<file path="src/rtl/cpu_lsu.sv">
`default_nettype none
// cpu_lsu: load/store unit driving a req/gnt/rvalid data-memory port, with alignment faults
// and sign/zero-extended load results. Revision 1.0
module cpu_lsu #(
  parameter int p_rd_buf = 0
) (
  input  logic        i_clk,
  input  logic        i_rst,
  input  logic        i_en_mem,
  input  logic        i_we,
  input  logic [1:0]  i_size,
  input  logic        i_unsigned,
  input  logic [31:0] i_addr,
  input  logic [31:0] i_wr_data,
  output logic        o_dmem_req,
  input  logic        i_dmem_gnt,
  output logic [31:0] o_dmem_addr,
  output logic        o_dmem_we,
  output logic [3:0]  o_dmem_be,
  output logic [31:0] o_dmem_wr_data,
  input  logic        i_dmem_rvalid,
  input  logic [31:0] i_dmem_rd_data,
  output logic [31:0] o_rd_data,
  output logic        o_mem_done,
  output logic        o_misaligned,
  output logic        o_busy
);

  typedef enum logic [2:0] {
    S_IDLE  = 3'd0,
    S_REQ   = 3'd1,
    S_WAIT  = 3'd2,
    S_RBUF  = 3'd3,
    S_DONE  = 3'd4,
    S_FAULT = 3'd5
  } state_t;

  state_t      state, state_nxt;

  logic [31:0] addr_q;
  logic        we_q;
  logic [1:0]  size_q;
  logic        uns_q;
  logic [3:0]  be_q;
  logic [31:0] wdata_q;
  logic [31:0] rd_data_q;

  logic        misaligned_in;
  logic        accept;
  logic        rvalid_hit;
  logic        load_capture;
  logic [3:0]  be_in;
  logic [31:0] wdata_in;
  logic [31:0] ext_src;
  logic [15:0] shifted;
  logic [31:0] ext_data;

  always_comb begin
    misaligned_in = 1'b0;
    case (i_size)
      2'b01:   misaligned_in = i_addr[0];
      2'b10:   misaligned_in = |i_addr[1:0];
      2'b11:   misaligned_in = 1'b1;
      default: misaligned_in = 1'b0;
    endcase
  end

  // Lane enables and replicated store data are formed once, at acceptance.
  always_comb begin
    be_in    = 4'b1111;
    wdata_in = i_wr_data;
    case (i_size)
      2'b00: begin
        be_in    = 4'b0001 << i_addr[1:0];
        wdata_in = {4{i_wr_data[7:0]}};
      end
      2'b01: begin
        be_in    = 4'b0011 << {i_addr[1], 1'b0};
        wdata_in = {2{i_wr_data[15:0]}};
      end
      default: begin
        be_in    = 4'b1111;
        wdata_in = i_wr_data;
      end
    endcase
  end

  assign accept     = (state == S_IDLE) && i_en_mem && !misaligned_in;
  assign rvalid_hit = (state == S_WAIT) && i_dmem_rvalid;

  always_ff @(posedge i_clk or posedge i_rst) begin
    if (i_rst) begin
      state <= S_IDLE;
    end else begin
      state <= state_nxt;
    end
  end

  always_comb begin
    state_nxt = state;
    case (state)
      S_IDLE: begin
        if (i_en_mem) begin
          state_nxt = misaligned_in ? S_FAULT : S_REQ;
        end
      end
      S_REQ: begin
        if (i_dmem_gnt) begin
          state_nxt = we_q ? S_DONE : S_WAIT;
        end
      end
      S_WAIT: begin
        if (i_dmem_rvalid) begin
          state_nxt = (p_rd_buf != 0) ? S_RBUF : S_DONE;
        end
      end
      S_RBUF:  state_nxt = S_DONE;
      S_DONE:  state_nxt = S_IDLE;
      S_FAULT: state_nxt = S_IDLE;
      default: state_nxt = S_IDLE;
    endcase
  end

  generate
    if (p_rd_buf != 0) begin : g_rbuf
      logic [31:0] rbuf_q;
      always_ff @(posedge i_clk or posedge i_rst) begin
        if (i_rst) begin
          rbuf_q <= 32'd0;
        end else if (rvalid_hit) begin
          rbuf_q <= i_dmem_rd_data;
        end
      end
      assign ext_src      = rbuf_q;
      assign load_capture = (state == S_RBUF);
    end else begin : g_no_rbuf
      assign ext_src      = i_dmem_rd_data;
      assign load_capture = rvalid_hit;
    end
  endgenerate

  assign shifted = 16'(ext_src >> {addr_q[1:0], 3'b000});

  always_comb begin
    ext_data = ext_src;
    case (size_q)
      2'b00:   ext_data = {{24{~uns_q & shifted[7]}}, shifted[7:0]};
      2'b01:   ext_data = {{16{~uns_q & shifted[15]}}, shifted[15:0]};
      default: ext_data = ext_src;
    endcase
  end

  always_ff @(posedge i_clk or posedge i_rst) begin
    if (i_rst) begin
      addr_q    <= 32'd0;
      we_q      <= 1'b0;
      size_q    <= 2'b00;
      uns_q     <= 1'b0;
      be_q      <= 4'b0000;
      wdata_q   <= 32'd0;
      rd_data_q <= 32'd0;
    end else begin
      if (accept) begin
        addr_q  <= i_addr;
        we_q    <= i_we;
        size_q  <= i_size;
        uns_q   <= i_unsigned;
        be_q    <= be_in;
        wdata_q <= wdata_in;
      end
      if (load_capture) begin
        rd_data_q <= ext_data;
      end
    end
  end

  assign o_dmem_req     = (state == S_REQ);
  assign o_dmem_addr    = {addr_q[31:2], 2'b00};
  assign o_dmem_we      = o_dmem_req & we_q;
  assign o_dmem_be      = o_dmem_req ? be_q : 4'b0000;
  assign o_dmem_wr_data = wdata_q;
  assign o_rd_data      = rd_data_q;
  assign o_mem_done     = (state == S_DONE) || (state == S_FAULT);
  assign o_misaligned   = (state == S_FAULT);
  assign o_busy         = (state != S_IDLE);

endmodule
`default_nettype wire

</file>
<file path="config.mk">
export PLATFORM = asap7
export DESIGN_NAME = cpu_lsu
export DESIGN_NICKNAME = d
export VERILOG_FILES = /design/src/rtl/cpu_lsu.sv
export SDC_FILE = /design/constraint.sdc
export NUM_CORES = 1
export LEC_CHECK = 0
export BUFFER_PORTS_ARGS = -buffer_cell BUFx2_ASAP7_75t_R
export CAP_MARGIN = 10
export CELL_PAD_IN_SITES_DETAIL_PLACEMENT = 1
export CELL_PAD_IN_SITES_GLOBAL_PLACEMENT = 1
export CORE_MARGIN = 1.2
export CORE_UTILIZATION = 35
export CORNER = WC
export DETAILED_ROUTE_END_ITERATION = 12
export GPL_ROUTABILITY_DRIVEN = 0
export PLACE_DENSITY = 0.7
export SYNTH_ARGS = -nofsm -noshare
export SYNTH_HDL_FRONTEND = slang
export SYNTH_SLANG_ARGS = --single-unit
</file>
<file path="constraint.sdc">
# times in ps, capacitances in fF
create_clock -name i_clk -period 1380 [get_ports i_clk]
set_input_delay 276 -clock i_clk [delete_from_list [all_inputs] [get_ports i_clk]]
set_output_delay 276 -clock i_clk [all_outputs]
set_load 0.5 [all_outputs]
</file>
==> impl_results.md <==
- Fmax: roughly 1.4 GHz
- Worst EP required: about 1400 ps
- Area Overhead vs Synth: 22.6%
- Least-Margin Pin Slew: between 200 and 250 ps
- Final setup violation count: 0
- Max-Cap Viols: 0
- # H-tree levels: 3
- Worst setup path category: input port to flop
- Iter 0 DRT Violations: a little under 200
- Outcome: finished, final reports clean
- Synth warn: 1
- Slowest CP cell: BUFx5
- Syn Area/Cell: around 0.13 um^2
- Synth Register Bits: 107
- Clk sinks: 107
- Fin area: between 100 and 150 um^2
- Core Box Area: ~250 um^2
- Largest net degree at the start of global routing: 65
- Hold_buf cts: 0
- Die height: between 15 and 20 um
- Top delay family on crit path: compound AO/OA/AOI/OAI gates
- Hold Violations, Final: 0
- Critical path origin: i_size[1]
- Routed WL per cell: 2.20 um
- Buf/Inv on CP: 2
- Reg2Reg Setup Slack: 804 ps
- Worst Skew: a little under 8 ps
- Vias/cell: approximately 6.5
- RSZ-0062 raised after global routing: no
- Total CTS buffers: 9
- Setup TNS Final: 0 ps
- Max VDD drop: about 1200 uV
- Crit path capture: o_dmem_wr_data[23]
- Crit-path cells: BUFx2, OA21x2, OA22x2, NOR3x1, BUFx5, OA211x2, AOI21x1
- Total number of vias: slightly below 7,000
- Setup crit start kind: input port
- Tcrit/Tclk final: between 50% and 60%
- Antenna diodes: 0
- Layout Nets: 1,053
- Synth cell types: 28
- Die Width: around 18 um
- Worst min-delay path class: flop to flop
- Critical path depth in cells: 7
- Compound-gate portion of the synthesized area: ~23%
- Die ar.: 338 um^2
- Share of layout cells above drive strength 1: between 40% and 50%
- Worst-path fanout max: 57
- Clock Path Buffers: 2
- Main combinational cell family by area after synthesis: compound AO/OA/AOI/OAI gates
- Cells after DPL: roughly 1,100
- DP Area: 107 um^2
- Setup ws final: approximately 650 ps
- Xor-xnor portion of the synthesized cell area: 0%
- Core Util, Final: between 40 and 50%
- Critical R2R Launch: state[0]
- Critical path's largest stage delay: 108 ps
- Most frequent cells in the layout: BUFx2 (212), INVx1 (125), DFFASRHQNx1 (107), TIEHIx1 (107), OA21x2 (70)
- Ports: 210
- Vias in the first global route: 6,771
- CTS tree: done
- Tot Pwr: 351 uW
- Worst skew pair latency: about 100 ps
- Non-Filler Instances: 1,069
- First-pass DRT Iterations: 4
- DRC viols: 0
- Global-route wire length before repair: around 3700 um
- Post-CTS Setup Bufs: 0
- PwrDens: around 3200 mW/mm^2
- Post-CTS Resized: 0
- Tmin final: roughly 730 ps
- Port bufs: approximately 210
- CTS root buf: BUFx4
- Commonest non-fill, non-tap cell in the layout: BUFx2
- Simple-gate area share of the yosys netlist: about a fifth
- Final hold slack: between 80 and 90 ps
- Cell Area, Synth: 89.4 um^2
- WP data arrival: 800 ps
- CTS clk-pin slew, worst paths: roughly 53 ps
- Crit. End Element: flop
- Tot GR Track Use: 8.41%
- Number of nets with antenna violations after routing: 0
- Pre-CTS setup slack: approximately 550 ps
- Leakage: between 1000 and 1500 nW
- Worst Reg-to-Reg Cells: 6
- Initial core utilization: 35.9%
- Pins Over Slew Limit: 0
- Final wirelength: 2350 um
- Post-synthesis sequential area ratio: between 40% and 50%
- Remaining global-route overflow: 0
- Cells after synthesis: ~690
- R2R Path End: o_dmem_wr_data[23]
- Post-synthesis adder-cell area fraction: 0%
- DP Wirelength: 1750 um
- Num rows: 58
- Relative slew slack: between 20% and 30%
[where the power goes]
group / internal (mW) / switching [mW] / total [mW]
Combinational: 0.0949 / 0.0750 / 0.171
Clock: 0.0132 / 0.0293 / 0.0425
Sequential: 0.122 / 0.0159 / 0.138
Total: 0.230 / 0.120 / 0.351
[layer usage]
layer | wire length, um | global-route usage, % | up-vias
M4 | 289 | 4.24 | 113
M3 | 1080 | 16.0 | 412
M7 | 0 | 0 | -
M6 | 0 | 0 | 0
M1 | - | - | 2599
M5 | 100 | 2.78 | 0
M2 | 881 | 18.4 | 3776
[layout make-up]
cell class,count,area (um^2)
clock buffers,9,0.919
clock inverters,7,1.31
fillers,1761,140
inverters,128,5.67
multi-input cells,378,37.3
flip-flops and latches,107,40.6
well taps,116,3.38
tie cells,109,4.77
repair buffers,215,15.7
[Yosys cell counts]
cell         number  area [um^2]
OA211x2          34         3.97
AO221x1           8         1.17
TIELOx1           1       0.0437
OR4x1             1        0.102
AO21x1           44         3.85
AND4x1            5        0.510
OAI21x1           1        0.117
NAND2x1          19         1.66
OR2x2            59         5.16
OR3x1            37         3.24
NOR3x1            1        0.160
BUFx4f            1        0.117
DFFASRHQNx1     107         40.6
OA22x2            8         1.17
AOI21x1          11         1.28
AND3x1           22         1.92
BUFx3             2        0.175
OA21x2           70         7.14
NOR2x1            7        0.612
AO22x1            1        0.131
AO211x2           1        0.233
INVx1           126         5.51
BUFx6f            3        0.437
AND2x2           42         3.67
BUFx2            70         5.10
INVx2             2        0.117
AOI211x1          7         1.22
TIEHIx1           1       0.0437
[worst reg2reg max path: stages (launching register included)]
cell and delay, ps:
DFFASRHQNx1 144, AND3x1 49, INVx2 19, NOR3x1 89, BUFx5 109, OA211x2 112
AOI21x1 20
[sequential cells by signal, summed over array words and instances, names as in the netlist]
signal	count
state	3
size_q	2
we_q	1
be_q	4
addr_q	32
o_rd_data	32
uns_q	1
o_dmem_wr_data	32
[worst min-delay path by stage]
stage                        from                  to  depth (start not counted)
3_5_place_dp         o_rd_data[4]        o_rd_data[4]                          1
5_1_grt              o_rd_data[4]        o_rd_data[4]                          1
2_1_floorplan  o_dmem_wr_data[22]  o_dmem_wr_data[22]                          1
6_report             o_rd_data[4]        o_rd_data[4]                          1
4_1_cts              o_rd_data[4]        o_rd_data[4]                          1
3_3_place_gp         o_rd_data[2]        o_rd_data[2]                          1
[cell families after synthesis]
group,Yosys count
flip-flops,107
buffers and inverters,204
other,2
AND/OR/NAND/NOR,193
AO/OA/AOI/OAI,185
Power figures use the tool's default switching activity.
